[src/rtl/axi_master_arbiter.sv]
// Round-robin arbiter sharing one simple AXI master between N requesters.
// Sequences the master's level protocol: issue, wait for done, respond, clear done.
module axi_master_arbiter #(
    parameter  int unsigned N   = 2,
    localparam int unsigned IDW = (N > 1) ? $clog2(N) : 1
) (
    input  logic              i_clk,
    input  logic              i_rst_n,
    input  logic [N-1:0]      i_req_valid,
    output logic [N-1:0]      o_req_ready,
    input  logic [2*N-1:0]    i_req_rw,
    input  logic [32*N-1:0]   i_req_addr,
    input  logic [64*N-1:0]   i_req_wdata,
    input  logic [3*N-1:0]    i_req_wsize,
    output logic [N-1:0]      o_resp_valid,
    output logic [63:0]       o_resp_rdata,
    output logic              o_resp_error,
    output logic              o_resp_invalid,
    output logic              o_busy,
    output logic [IDW-1:0]    o_grant_id,
    output logic [31:0]       o_m_addr,
    output logic [63:0]       o_m_wdata,
    output logic [2:0]        o_m_wsize,
    output logic [1:0]        o_m_rw,
    input  logic [63:0]       i_m_rdata,
    input  logic              i_m_wait,
    input  logic              i_m_done,
    input  logic              i_m_invalid,
    input  logic              i_m_error,
    output logic              o_m_clear_done
);

    localparam int unsigned AW = 32;
    localparam int unsigned DW = 64;
    localparam int unsigned SW = 3;
    localparam int unsigned RW = 2;

    typedef enum logic [1:0] {S_IDLE, S_ISSUE, S_BUSY, S_RESP} state_t;

    state_t          r_state, w_state_nxt;
    logic [IDW-1:0]  r_last, w_last_nxt;
    logic [IDW-1:0]  r_grant, w_grant_nxt;
    logic [RW-1:0]   r_rw, w_rw_nxt;
    logic [AW-1:0]   r_addr, w_addr_nxt;
    logic [DW-1:0]   r_wdata, w_wdata_nxt;
    logic [SW-1:0]   r_wsize, w_wsize_nxt;
    logic            r_reject, w_reject_nxt;
    logic [RW-1:0]   r_m_rw, w_m_rw_nxt;
    logic [N-1:0]    r_resp_valid, w_resp_valid_nxt;
    logic            r_resp_error, w_resp_error_nxt;
    logic            r_resp_invalid, w_resp_invalid_nxt;
    logic [DW-1:0]   r_resp_rdata, w_resp_rdata_nxt;

    logic [N-1:0]    w_req_ready;
    logic            w_clear_done;
    logic            w_m_idle;
    logic            w_found;
    logic [IDW-1:0]  w_win;
    logic [IDW-1:0]  w_idx;
    logic [RW-1:0]   w_sel_rw;
    logic [AW-1:0]   w_sel_addr;
    logic [DW-1:0]   w_sel_wdata;
    logic [SW-1:0]   w_sel_wsize;

    assign w_m_idle    = !i_m_wait && !i_m_done;
    assign w_sel_rw    = i_req_rw[int'(w_win)*2 +: 2];
    assign w_sel_addr  = i_req_addr[int'(w_win)*32 +: 32];
    assign w_sel_wdata = i_req_wdata[int'(w_win)*64 +: 64];
    assign w_sel_wsize = i_req_wsize[int'(w_win)*3 +: 3];

    // Round-robin scan starting just after the last winner.
    always_comb begin
        w_found = 1'b0;
        w_win   = '0;
        w_idx   = '0;
        for (int i = 1; i <= int'(N); i++) begin
            w_idx = IDW'((int'(r_last) + i) % int'(N));
            if (!w_found && i_req_valid[w_idx]) begin
                w_found = 1'b1;
                w_win   = w_idx;
            end
        end
    end

    always_comb begin
        w_state_nxt        = r_state;
        w_last_nxt         = r_last;
        w_grant_nxt        = r_grant;
        w_rw_nxt           = r_rw;
        w_addr_nxt         = r_addr;
        w_wdata_nxt        = r_wdata;
        w_wsize_nxt        = r_wsize;
        w_reject_nxt       = r_reject;
        w_m_rw_nxt         = 2'b00;
        w_resp_valid_nxt   = '0;
        w_resp_error_nxt   = 1'b0;
        w_resp_invalid_nxt = 1'b0;
        w_resp_rdata_nxt   = r_resp_rdata;
        w_req_ready        = '0;
        w_clear_done       = 1'b0;
        case (r_state)
            S_IDLE: begin
                if (!w_m_idle) begin
                    // Stale completion left over from before a reset: drop it.
                    w_clear_done = i_m_done && !i_m_wait;
                end else if (w_found) begin
                    w_req_ready[w_win] = 1'b1;
                    w_last_nxt         = w_win;
                    w_grant_nxt        = w_win;
                    w_rw_nxt           = w_sel_rw;
                    w_addr_nxt         = w_sel_addr;
                    w_wdata_nxt        = w_sel_wdata;
                    w_wsize_nxt        = w_sel_wsize;
                    if (w_sel_rw == 2'b01 || w_sel_rw == 2'b10) begin
                        w_state_nxt  = S_ISSUE;
                        w_m_rw_nxt   = w_sel_rw;
                        w_reject_nxt = 1'b0;
                    end else begin
                        w_state_nxt               = S_RESP;
                        w_reject_nxt              = 1'b1;
                        w_resp_valid_nxt[w_win]   = 1'b1;
                        w_resp_error_nxt          = 1'b1;
                        w_resp_invalid_nxt        = 1'b1;
                        w_resp_rdata_nxt          = '0;
                    end
                end
            end
            S_ISSUE: begin
                w_state_nxt = S_BUSY;
            end
            S_BUSY: begin
                if (i_m_done && !i_m_wait) begin
                    w_state_nxt               = S_RESP;
                    w_resp_valid_nxt[r_grant] = 1'b1;
                    w_resp_error_nxt          = i_m_error;
                    w_resp_invalid_nxt        = i_m_invalid;
                    w_resp_rdata_nxt          = (r_rw == 2'b10) ? i_m_rdata : '0;
                end
            end
            S_RESP: begin
                w_clear_done = !r_reject;
                w_state_nxt  = S_IDLE;
            end
            default: begin
                w_state_nxt = S_IDLE;
            end
        endcase
    end

    always_ff @(posedge i_clk or negedge i_rst_n) begin
        if (!i_rst_n) begin
            r_state        <= S_IDLE;
            r_last         <= IDW'(N - 1);
            r_grant        <= '0;
            r_rw           <= '0;
            r_addr         <= '0;
            r_wdata        <= '0;
            r_wsize        <= '0;
            r_reject       <= 1'b0;
            r_m_rw         <= '0;
            r_resp_valid   <= '0;
            r_resp_error   <= 1'b0;
            r_resp_invalid <= 1'b0;
            r_resp_rdata   <= '0;
        end else begin
            r_state        <= w_state_nxt;
            r_last         <= w_last_nxt;
            r_grant        <= w_grant_nxt;
            r_rw           <= w_rw_nxt;
            r_addr         <= w_addr_nxt;
            r_wdata        <= w_wdata_nxt;
            r_wsize        <= w_wsize_nxt;
            r_reject       <= w_reject_nxt;
            r_m_rw         <= w_m_rw_nxt;
            r_resp_valid   <= w_resp_valid_nxt;
            r_resp_error   <= w_resp_error_nxt;
            r_resp_invalid <= w_resp_invalid_nxt;
            r_resp_rdata   <= w_resp_rdata_nxt;
        end
    end

    // Combinational strobes are forced low while reset is asserted.
    assign o_req_ready    = w_req_ready & {N{i_rst_n}};
    assign o_m_clear_done = w_clear_done & i_rst_n;
    assign o_busy         = (r_state != S_IDLE);
    assign o_grant_id     = r_grant;
    assign o_m_addr       = r_addr;
    assign o_m_wdata      = r_wdata;
    assign o_m_wsize      = r_wsize;
    assign o_m_rw         = r_m_rw;
    assign o_resp_valid   = r_resp_valid;
    assign o_resp_rdata   = r_resp_rdata;
    assign o_resp_error   = r_resp_error;
    assign o_resp_invalid = r_resp_invalid;

endmodule
[config.mk]
export PLATFORM = asap7
export DESIGN_NAME = axi_master_arbiter
export DESIGN_NICKNAME = d
export VERILOG_FILES = /design/src/rtl/axi_master_arbiter.sv
export SDC_FILE = /design/constraint.sdc
export NUM_CORES = 1
export LEC_CHECK = 0
export ABC_AREA = 1
export BUFFER_PORTS_ARGS = -buffer_cell BUFx4_ASAP7_75t_R
export CAP_MARGIN = 20
export CORE_UTILIZATION = 30
export CORNER = BC
export DETAILED_ROUTE_END_ITERATION = 10
export PLACE_DENSITY = 0.54
export REMOVE_ABC_BUFFERS = 1
export SLEW_MARGIN = 20
export SYNTH_ARGS = -nofsm -noshare
export SYNTH_HDL_FRONTEND = slang
export SYNTH_SLANG_ARGS = --single-unit
[constraint.sdc]
# times in ps, capacitances in fF
create_clock -name i_clk -period 230 [get_ports i_clk]
set_clock_uncertainty 15 [all_clocks]
set_input_delay 11.5 -clock i_clk [delete_from_list [all_inputs] [get_ports i_clk]]
set_output_delay 11.5 -clock i_clk [all_outputs]
set_load 5 [all_outputs]
### Yosys cells after proc, flatten, opt, wreduce, memory -nomap -nowiden

Cells that the tools add are included.
W data, S select, Z words.

* add/sub/neg operators: 2
* $mul: 1
* order comparisons: 6
* equal/unequal tests: 10
* shift-type cells: 4
* mux-type cells: 44
* bitwise gates (word level): 2
* reduce and logical (&&, ||, !) cells: 16

Operators with widths (count)
* $mux W64: 5
* $pmux W64 S2: 1
* $shiftx A128 B8 Y64: 1
* $shiftx A64 B7 Y32: 1
* $mux W2: 15
* $mux W1: 16
* $eq A2 B2 Y1 const B: 4
* $lt A1 B2 Y1 const B: 4
* $ne A2 B2 Y1 const B: 4
* $pmux W2 S4: 1
* $pmux W1 S2: 3
* $reduce_and A3 Y1: 2
* $shiftx A6 B4 Y3: 1
* $logic_and A1 B1 Y1: 5
* $reduce_and A5 Y1: 1
* $eq A2 B1 Y1 const B: 2
* $logic_not A1 Y1: 4
* $pmux W2 S2: 1
* $reduce_bool A2 Y1: 2
* $shiftx A4 B3 Y2: 1
* $mul A1 B2 Y3 const B: 1
* $add A1 B1 Y1 const B: 2
* $and A2 B2 Y2: 1
* $demux W1 S1: 2
* other kinds (4): 5

* flip-flop bits (word level): 176
* input bits: 274
* output and inout bits: 174
* word-level logic and storage cells: 98

### Logic depth before layout (Yosys ltp)

Gate-level depths: netlist of the first run.

* depth after elaboration: 15
* mapped depth: 10
* depth with buffers taken out: 8

### Worst setup path before layout of the first run

Ideal clock, no wire load.

* path kind: register to register
* from: reg r_state[1]
* to: reg r_resp_rdata[44] (netlist: o_resp_rdata[44])
* library setup time: 15.0 ps
* arrival time: 196.9 ps
* data required time: 200.0 ps
* setup slack: 3.1 ps
* cell stages (with the launch flop): 9
* buffers on the path: 2
* period minus slack after synthesis: 226.9 ps
* path through: DFFASRHQNx1 -> AND2x2 -> INVx2 -> NOR2x2 -> NOR2x2 -> BUFx3 -> BUFx2 -> OAI21x1 -> NAND2x2

* word-level cells in the longest chain between the ends: 3
* elaborated cells on any way between the ends: 9
* classes of those cells: 5 x eq/ne; 1 x mux; 3 x reduce/logical

RTL lines
* start: declaration: RTL line 40 `state_t r_state, w_state_nxt;`
* start signal: assignment: RTL line 166 `r_state <= w_state_nxt;`
* $eq A2 B2 Y1 or $logic_not A2 Y1 (tied branches): RTL line 101 `case (r_state)`
* $ne A2 B2 Y1 (no source line) or $reduce_bool A2 Y1 (tied branches)
* $reduce_and A5 Y1 (no source line)
* end signal: assignment: RTL line 178 `r_resp_rdata <= w_resp_rdata_nxt;`
* end: declaration: RTL line 52 `logic [DW-1:0] r_resp_rdata, w_resp_rdata_nxt;`

Several ways; a longest one is shown, not always the timed one.
A chain may end at the register's enable or synchronous reset.

### Worst setup path after layout of the first run

* from: reg r_last
* to: reg r_resp_rdata[54] (netlist: o_resp_rdata[54])

* word-level cells in the longest chain between the ends: 12
* elaborated cells on any way between the ends: 19
* classes of those cells: 2 x add/sub; 4 x eq/ne; 1 x shift; 8 x mux; 4 x reduce/logical

RTL lines
* start: declaration: RTL line 41 `logic [IDW-1:0] r_last, w_last_nxt;`
* start signal: assignment: RTL line 153 `r_last <= IDW'(N - 1);`
* start signal: assignment: RTL line 167 `r_last <= w_last_nxt;`
* $add A1 B1 Y1: RTL line 77 `w_idx = IDW'((int'(r_last) + i) % int'(N));`
* $mux W1 (not written as such) (2 in series): RTL line 78 `if (!w_found && i_req_valid[w_idx]) begin`
* $mux W1: RTL line 78
* $logic_not A1 Y1: RTL line 78
* $logic_and A1 B1 Y1: RTL line 78
* $mux W1: RTL line 78
* $shiftx A4 B3 Y2: RTL line 66 `assign w_sel_rw = i_req_rw[int'(w_win)*2 +: 2];`
* $eq A2 B1 Y1 or $eq A2 B2 Y1 (tied branches): RTL line 114 `if (w_sel_rw == 2'b01 || w_sel_rw == 2'b10) begin`
* $logic_or A1 B1 Y1: RTL line 114
* $ne A2 B2 Y1 (no source line)
* $reduce_and A5 Y1 (no source line) *

Every way passes the cells marked *; elsewhere a longest branch is shown, timed or not. The select of a mux whose other input is x is not followed.

==> impl_metrics.ini, run 1 <==
[route]
route.m4.wl_um = 804
wl_m2_um = 2025
vias = 17170
vias_per_cell = 6.150
wl_per_cell_um = 2.132
wl_um = 5953
wl_m3_um = 2819
route.detailed.drc = 0
firstDrtPassIters = 4
ant_nets = 0
drt_iter0_markers = 360

[die]
die_w_um = 24.59
die_h_um = 24.59
ios = 448
die_area_um2 = 604.7
std_cell_rows = 83
initial_utilization_pct = 30.34
coreArea_um2 = 504.6

[timing]
final.min_clock_period_ps = 239.9
fmax_mhz = 4169
finalMaxSlewViolations = 0
slew_headroom_pct = 45.35
tightest_slew_ps = 174.9
period_share_pct = 104.3
setup_viol = 63
holdWs_ps = 2.175
grt_setup_unrepaired = true
tns_ps = -319.5
setup_slack_ps = -9.887
final-hold-violation-count = 0

[synth]
yosys.cell_types.count = 25
ys_seq_elements = 176
netlist_area_um2 = 153.1
ys_seq_area_share_pct = 43.58
syn_area_per_cell_um2 = 0.1326
synth_warnings = 1
syn_inst = 1155

[worst_setup_path]
crit_type = flip-flop to flip-flop
path_cells = INVx1 -> AOI21x1 -> BUFx3 -> NAND2x1 -> NAND2x1 -> NOR2x1 -> OAI21x1 -> BUFx6f -> BUFx10 -> NAND3x1 -> NAND2x1
arrival_ps = 270
timing.rr.start = r_last$_DFFE_PN1P_
crit_path_start = r_last$_DFFE_PN1P_
crit_fanout = 17
cp.required_ps = 260
endpoint = o_resp_rdata[54]$_DFFE_PN0P_
r2r_cells = 11
crit_top_cell = NAND2x1
cp-end-kind = flip-flop
rrSetupSlack_ps = -10
critPathLaunchType = flip-flop
cp_slowest_cell = DFFASRHQNx1
max_stage_delay_ps = 44
reg2reg_to = o_resp_rdata[54]$_DFFE_PN0P_

[clocking]
cts_max_level = 4
worstSkewPairLatency_ps = 61
numCtsBuffers = 17
cts_tree = done
cts_num_sinks = 176
clockBufferDepth = 2
path_clk_slew_ps = 11
ctsRootBufferMaster = BUFx8

[run_status]
violations = negative setup slack
outcome = finished, violations left

[global_route]
m4_usage_pct = 6.059
grt_pass1_wl_um = 7798
top_usage_layer = M2
overflow = 0
use_m3_pct = 18.76
m2_usage_pct = 22.86
grt_pass1_vias = 13800
grt_max_degree = 65
grt.total_usage_pct = 10.43

[place]
gp_congestion = 0.5752
io_buffers = 447
hpwl_um = 3756
dpl_cell_area_um2 = 209.8

[layout]
nFillCells = 2407
final_cell_mix = BUFx2 (827), BUFx4 (448), AO21x1 (203)
area_growth_pct = 85.39
multi_input_area_um2 = 71.50
final_common_cell = BUFx2
register_area_um2 = 66.72
fin_nets = 2887
drive_gt1_share_pct = 57.81
postLayoutCellArea_um2 = 283.8
n_antenna_cell = 0

[job]
maxCapViolations = 0

[pwr]
p_per_area_nw_per_um2 = 29420
power_leakage_uw = 0.1625
ir_worst_vdd_uv = 9249

[worst_hold_path]
hp-class = input port to flip-flop
[worst min-delay path by stage]
stage	from	endpoint	slack, ps	cells after the start
global placement	i_rst_n	o_resp_rdata[59]$_DFFE_PN0P_	13	1
finish	i_req_valid[0]	r_state[1]$_DFFE_PN0P_	2	6
CTS	i_req_wdata[112]	o_m_wdata[48]$_DFFE_PN0P_	-48	3
floorplan	i_rst_n	r_last$_DFFE_PN1P_	-29	0
detailed placement	i_rst_n	o_resp_rdata[3]$_DFFE_PN0P_	14	1
global route	i_req_addr[36]	o_m_addr[4]$_DFFE_PN0P_	0.09	6
[per-layer routing]
metal | part of all wire [%] | vias up
M1 | - | 6408
M2 | 34 | 9112
M3 | 47 | 1341
M4 | 14 | 301
M5 | 5.0 | 4
M6 | 0.034 | 4
M7 | 0.034 | -
[power breakdown]
part	internal, uW	total, uW	switching [uW]
sequential	1720	2040	316
combinational	2350	4980	2630
clock	779	1330	552
[worst max-delay path: cells and delay by family (launching register included)]
| family | cells | cell delay (ps) |
|---|---|---|
| AO/OA/AOI/OAI | 2 | 23 |
| AND/OR/NAND/NOR | 5 | 60 |
| buffers and inverters | 4 | 67 |
| flip-flops | 1 | 44 |
[per-stage QoR]
stage | worst slack (ps) | std cells | utilization (%) | power (uW)
floorplan | -626.6 | 1238 | - | 4794
global placement | 0.8510 | 1904 | 41.57 | 6269
detailed placement | -1.378 | 1904 | 41.57 | 6276
CTS | -5.557 | 2352 | 49.60 | 8074
global route | -17.56 | 2792 | 56.25 | 8607
finish | -9.887 | 2792 | 56.25 | 8350
[cell usage after synthesis, drive strengths merged]
| cell | instances | area (um2) |
|---|---|---|
| AOI22 | 1 | 0.1458 |
| NOR2 | 109 | 9.652 |
| AOI21 | 3 | 0.3499 |
| AND3 | 2 | 0.1750 |
| AND2 | 102 | 8.923 |
| OAI22 | 2 | 0.2916 |
| TIEHI | 1 | 0.04374 |
| NAND3 | 65 | 10.42 |
| AND4 | 64 | 6.532 |
| DFFASRHQN | 176 | 66.72 |
| INV | 186 | 8.194 |
| NAND2 | 80 | 7.640 |
| BUF | 92 | 8.150 |
| OAI21 | 67 | 7.815 |
| AO21 | 203 | 17.76 |
| AOI211 | 1 | 0.1750 |
| AO32 | 1 | 0.1166 |
[repair_timing]
| action | CTS | global route |
|---|---|---|
| pin swaps | 7 | 9 |
| hold buffers | 393 | 433 |
| endpoints found under the setup margin | 40 | 129 |
| cloned | 6 | 3 |
| resized for setup | 32 | 19 |
| hold endpoints to repair | 275 | 137 |
| setup buffers | 17 | 4 |
[kinds of logic after synthesis]
family                 synth area share (%)
other                               0.02857
buffers and inverters                 10.68
and+or+nand+nor                       28.31
DFF                                   43.58
AOI/OAI and AO/OA                     17.41
[flip-flops by register name, summed over array words and instances, names as in the netlist]
register	count
o_m_wdata	64
o_resp_rdata	64
o_m_addr	32
o_m_wsize	3
o_m_rw	2
o_resp_valid	2
r_rw	2
r_state	2
o_grant_id	1
o_resp_error	1
o_resp_invalid	1
r_last	1
r_reject	1
[area by class of cell]
cell class	instances	area share [%]
Tie cell	176	2.712
Multi-Input combinational cell	700	25.19
Tap cell	166	1.705
Clock inverter	12	0.5548
Timing Repair Buffer	1356	41.33
Inverter	186	2.902
Sequential cell	176	23.51
Clock buffer	20	2.096
(Power assumes the default switching activity.)
==> run 2: changes to the inputs <==
--- a/config.mk
+++ b/config.mk
@@ -8,10 +8,10 @@
 export ABC_AREA = 1
 export BUFFER_PORTS_ARGS = -buffer_cell BUFx4_ASAP7_75t_R
 export CAP_MARGIN = 20
-export CORE_UTILIZATION = 30
+export CORE_UTILIZATION = 50
 export CORNER = BC
 export DETAILED_ROUTE_END_ITERATION = 10
-export PLACE_DENSITY = 0.54
+export PLACE_DENSITY = 0.81
 export REMOVE_ABC_BUFFERS = 1
 export SLEW_MARGIN = 20
 export SYNTH_ARGS = -nofsm -noshare
==> impl_metrics.ini, run 2 (same netlist as run 1, synthesis figures left out) <==
[layout]
area_growth_pct = 83.74
final_cell_mix = BUFx2 (836), BUFx4 (447), AO21x1 (203)
final_common_cell = BUFx2
multi_input_area_um2 = 70.71
n_antenna_cell = 0
fin_nets = 2897
drive_gt1_share_pct = 57.74
stdcell_count = 2764
register_area_um2 = 66.72
nFillCells = 672

[worst_setup_path]
r2r_cells = 12
path_cells = INVx1 -> AOI21x1 -> BUFx3 -> NAND2x1 -> NAND2x1 -> BUFx6f -> NAND2x2 -> AOI21x1 -> BUFx6f -> BUFx6f -> OAI21x1 -> NAND2x1
critPathLaunchType = flip-flop
reg2reg_to = o_resp_rdata[39]$_DFFE_PN0P_
cp.required_ps = 264
cp_slowest_cell = DFFASRHQNx1
crit_type = flip-flop to flip-flop
arrival_ps = 288
rrSetupSlack_ps = -24
crit_fanout = 9
timing.rr.start = r_last$_DFFE_PN1P_
cp-end-kind = flip-flop
max_stage_delay_ps = 46

[pwr]
finalPower_uw = 8336
p_per_area_nw_per_um2 = 29630
ir_worst_vdd_uv = 10820
power_leakage_uw = 0.1617

[route]
wl_m3_um = 3748
wl_um = 7773
route.top_layer_used = M7
vias = 19870
route.m4.wl_um = 1540
ant_nets = 0
wl_m2_um = 1831
drt_iter0_markers = 632
vias_per_cell = 7.190
route.detailed.drc = 0
firstDrtPassIters = 4
wl_per_cell_um = 2.812

[timing]
period_share_pct = 110.4
grt_setup_unrepaired = true
tightest_slew_ps = 186.5
setup_slack_ps = -23.82
final-hold-violation-count = 1
final.min_clock_period_ps = 253.8
finalMaxSlewViolations = 0
slew_headroom_pct = 41.73
setup_viol = 125
holdWs_ps = -0.9586
fmax_mhz = 3940

[place]
io_buffers = 447
dp_cells = 1866
hpwl_um = 3310
gp_congestion = 0.6004
dp_slack_ps = 0.5436

[clocking]
worstSkewPairLatency_ps = 65
clockBufferDepth = 2
cts_max_level = 4
path_clk_slew_ps = 14
cts_num_sinks = 176
ctsRootBufferMaster = BUFx4
numCtsBuffers = 17
cts_tree = done

[die]
initial_utilization_pct = 50.80
ios = 448
coreArea_um2 = 301.4
die_w_um = 19.50
die_h_um = 19.50
die_area_um2 = 380.2
std_cell_rows = 64

[worst_hold_path]
holdPathStages = 7
hp-start = i_m_rdata[58]
hold_end = o_resp_rdata[58]$_DFFE_PN0P_
hp-class = input port to flip-flop

[global_route]
grt.total_usage_pct = 16.94
grt_pass1_wl_um = 8116
overflow = 0
grt_pass1_vias = 14750
grt_max_degree = 78

[run_status]
violations = negative hold slack, negative setup slack
outcome = finished, violations left

[job]
maxCapViolations = 0
run 2: stage by stage:
step	utilization [%]	cell area, um2	setup TNS [ps]
finish	93.34	281.3	-1493
global route	93.34	281.3	-1829
CTS	81.90	246.8	-352.0
detailed placement	69.13	208.4	0
global placement	69.13	208.4	0
floorplan	-	152.6	-59996
run 2: report_power, final:
part	switching (uW)	leakage, uW	total [uW]	internal [uW]
clock	496	0.00444	1000	506
combinational	2850	0.138	5220	2370
sequential	396	0.0193	2120	1720
run 2: what timing repair did:
action                                  4_1_cts  5_1_grt
pin swaps                                    12        5
setup buffers                                18        2
cloned                                        9        4
endpoints found under the hold margin       322      138
gates resized for setup                      44       25
hold buffers                                386      447
endpoints found under the setup margin       36      117
run 2: critical path, delay by kind of cell (launching register included):
kind,cells,cell delay [ps]
and+or+nand+nor,4,42
buffers and inverters,5,89
DFF,1,46
AOI/OAI and AO/OA,3,40
run 2: routing by layer:
metal	up-vias	track usage [%]
M2	9749	34.34
M1	6431	-
M4	618	8.578
M5	30	5.993
M6	6	0
M7	-	0
M3	3038	34.36
run 2: layout make-up:
cell class / count / area share, %
timing repair buffer: 1366 / 42.41
multi-input combinational: 700 / 25.14
sequential: 176 / 23.72
inverter: 186 / 2.923
tie: 176 / 2.736
clock buffer: 22 / 1.420
tap: 128 / 1.327
clock inverter: 10 / 0.3317
run 2: worst max-delay path by stage:
stage                                 from                           end  slack, ps
floorplan           r_state[1]$_DFFE_PN0P_  o_resp_rdata[44]$_DFFE_PN0P_       -627
global placement        r_last$_DFFE_PN1P_  o_resp_rdata[50]$_DFFE_PN0P_          4
detailed placement      r_last$_DFFE_PN1P_  o_resp_rdata[52]$_DFFE_PN0P_        0.5
CTS                     r_last$_DFFE_PN1P_  o_resp_rdata[52]$_DFFE_PN0P_         -8
global route            r_last$_DFFE_PN1P_  o_resp_rdata[39]$_DFFE_PN0P_        -29
finish                  r_last$_DFFE_PN1P_  o_resp_rdata[39]$_DFFE_PN0P_        -24
==> run 3: changes to the inputs <==
--- a/config.mk
+++ b/config.mk
@@ -8,10 +8,10 @@
 export ABC_AREA = 1
 export BUFFER_PORTS_ARGS = -buffer_cell BUFx4_ASAP7_75t_R
 export CAP_MARGIN = 20
-export CORE_UTILIZATION = 50
+export CORE_UTILIZATION = 45
 export CORNER = BC
 export DETAILED_ROUTE_END_ITERATION = 10
-export PLACE_DENSITY = 0.81
+export PLACE_DENSITY_LB_ADDON = 0.1
 export REMOVE_ABC_BUFFERS = 1
 export SLEW_MARGIN = 20
 export SYNTH_ARGS = -nofsm -noshare
==> impl_metrics.ini, run 3 (same netlist as run 1, synthesis figures left out) <==
[run_status]
outcome = finished, violations left
violations = negative hold slack, negative setup slack

[route]
route.detailed.drc = 0
ant_nets = 0
wl_m3_um = 3212
vias = 17960
wl_m2_um = 1649
route.m4.wl_um = 844
wl_per_cell_um = 2.231
vias_per_cell = 6.456
firstDrtPassIters = 4
wl_um = 6206
drt_iter0_markers = 412

[clocking]
cts_num_sinks = 176
worstSkewPairLatency_ps = 64
path_clk_slew_ps = 13
cts_max_level = 4
cts_tree = done
numCtsBuffers = 17
ctsRootBufferMaster = BUFx4
clockBufferDepth = 2

[timing]
finalMaxSlewViolations = 0
tightest_slew_ps = 227.2
final.min_clock_period_ps = 238.4
holdWs_ps = -11.51
setup_viol = 115
setup_slack_ps = -8.396
grt_setup_unrepaired = true
fmax_mhz = 4195
slew_headroom_pct = 28.99
tns_ps = -430.1
final-hold-violation-count = 21
period_share_pct = 103.7

[layout]
register_area_um2 = 66.72
nFillCells = 1196
n_antenna_cell = 0
multi_input_area_um2 = 70.70
final_common_cell = BUFx2
fin_nets = 2908
final_cell_mix = BUFx2 (854), BUFx4 (448), AO21x1 (203)
area_growth_pct = 83.44
drive_gt1_share_pct = 57.90

[worst_setup_path]
arrival_ps = 273
critPathLaunchType = flip-flop
worstSetupPathDepth = 5
max_stage_delay_ps = 45
crit_fanout = 54
cp_slowest_cell = DFFASRHQNx1
crit_type = flip-flop to flip-flop
cp.required_ps = 264
path_cells = INVx1 -> AOI21x1 -> BUFx4 -> AO21x1 -> AO21x1
crit_family = compound AO/OA/AOI/OAI gates
path_buf_inv = 2
crit_top_cell = AO21x1
r2r_cells = 5
cp-end-kind = flip-flop

[pwr]
p_per_area_nw_per_um2 = 28560
power_leakage_uw = 0.1601
ir_worst_vdd_uv = 10780
finalPower_uw = 8022

[global_route]
overflow = 0
grt_pass1_vias = 13810
grt_max_degree = 81
grt_pass1_wl_um = 6870
grt.total_usage_pct = 12.96

[die]
std_cell_rows = 68
die_area_um2 = 418.0
die_w_um = 20.45
initial_utilization_pct = 45.29
coreArea_um2 = 338.1
die_h_um = 20.45
ios = 448

[worst_hold_path]
holdPathStages = 6
hp-class = input port to flip-flop

[job]
maxCapViolations = 0

[place]
hpwl_um = 3128
gp_congestion = 0.5852
io_buffers = 447
## run 3: layout make-up
| class | count | area share [%] |
|---|---|---|
| tap | 136 | 1.412 |
| inverter | 186 | 2.938 |
| tie | 176 | 2.741 |
| sequential | 176 | 23.76 |
| clock buffer | 29 | 1.884 |
| timing repair buffer | 1377 | 42.04 |
| clock inverter | 2 | 0.05191 |
| multi-input combinational | 700 | 25.17 |
## run 3: repair_timing
action / 4_1_cts / 5_1_grt
endpoints found under the hold margin: 349 / 136
gates cloned: 1 / 6
pin swaps: 4 / 21
setup buffers: 12 / 10
endpoints found under the setup margin: 44 / 96
resized for setup: 14 / 32
hold buffers: 386 / 464
## run 3: path summary, 6_finish.rpt
check	from	end	slack (ps)
max in group asynchronous	i_rst_n	o_m_addr[30]$_DFFE_PN0P_	90
max reg2reg	r_last$_DFFE_PN1P_	o_m_addr[24]$_DFFE_PN0P_	-8
min	i_req_wdata[48]	o_m_wdata[48]$_DFFE_PN0P_	-12
min reg2reg	r_reject$_DFFE_PN0P_	r_reject$_DFFE_PN0P_	25
min in group asynchronous	i_rst_n	o_m_wdata[9]$_DFFE_PN0P_	9
max	r_last$_DFFE_PN1P_	o_m_addr[24]$_DFFE_PN0P_	-8
## run 3: routing by layer
metal | track usage, % | up-vias | part of all wire (%)
M7 | 0 | - | 0.15
M6 | 0.3968 | 4 | 0.13
M5 | 4.734 | 6 | 7.8
M4 | 5.796 | 445 | 14
M3 | 26.47 | 1800 | 52
M2 | 26.45 | 9252 | 27
M1 | - | 6453 | -
## run 3: stage by stage
step	instances	instance area, um2	util [%]	setup slack [ps]
after floorplan	1238	152.6	-	-626.6
after global placement	1872	208.4	61.65	2.316
after detailed placement	1872	208.4	61.65	-0.8143
after CTS	2302	243.8	72.10	-2.115
after global routing	2782	280.9	83.07	-13.30
final	2782	280.9	83.07	-8.396
## run 3: power by group
part           internal [uW]  switching (uW)  leakage (uW)
registers               1720             343        0.0193
clock network            630             430       0.00500
logic                   2260            2640         0.136
## run 3: worst register-to-register path: stages, from the launching register on
cell,delay (ps)
DFFASRHQNx1,45
INVx1,12
AOI21x1,25
BUFx4,41
AO21x1,68
AO21x1,17
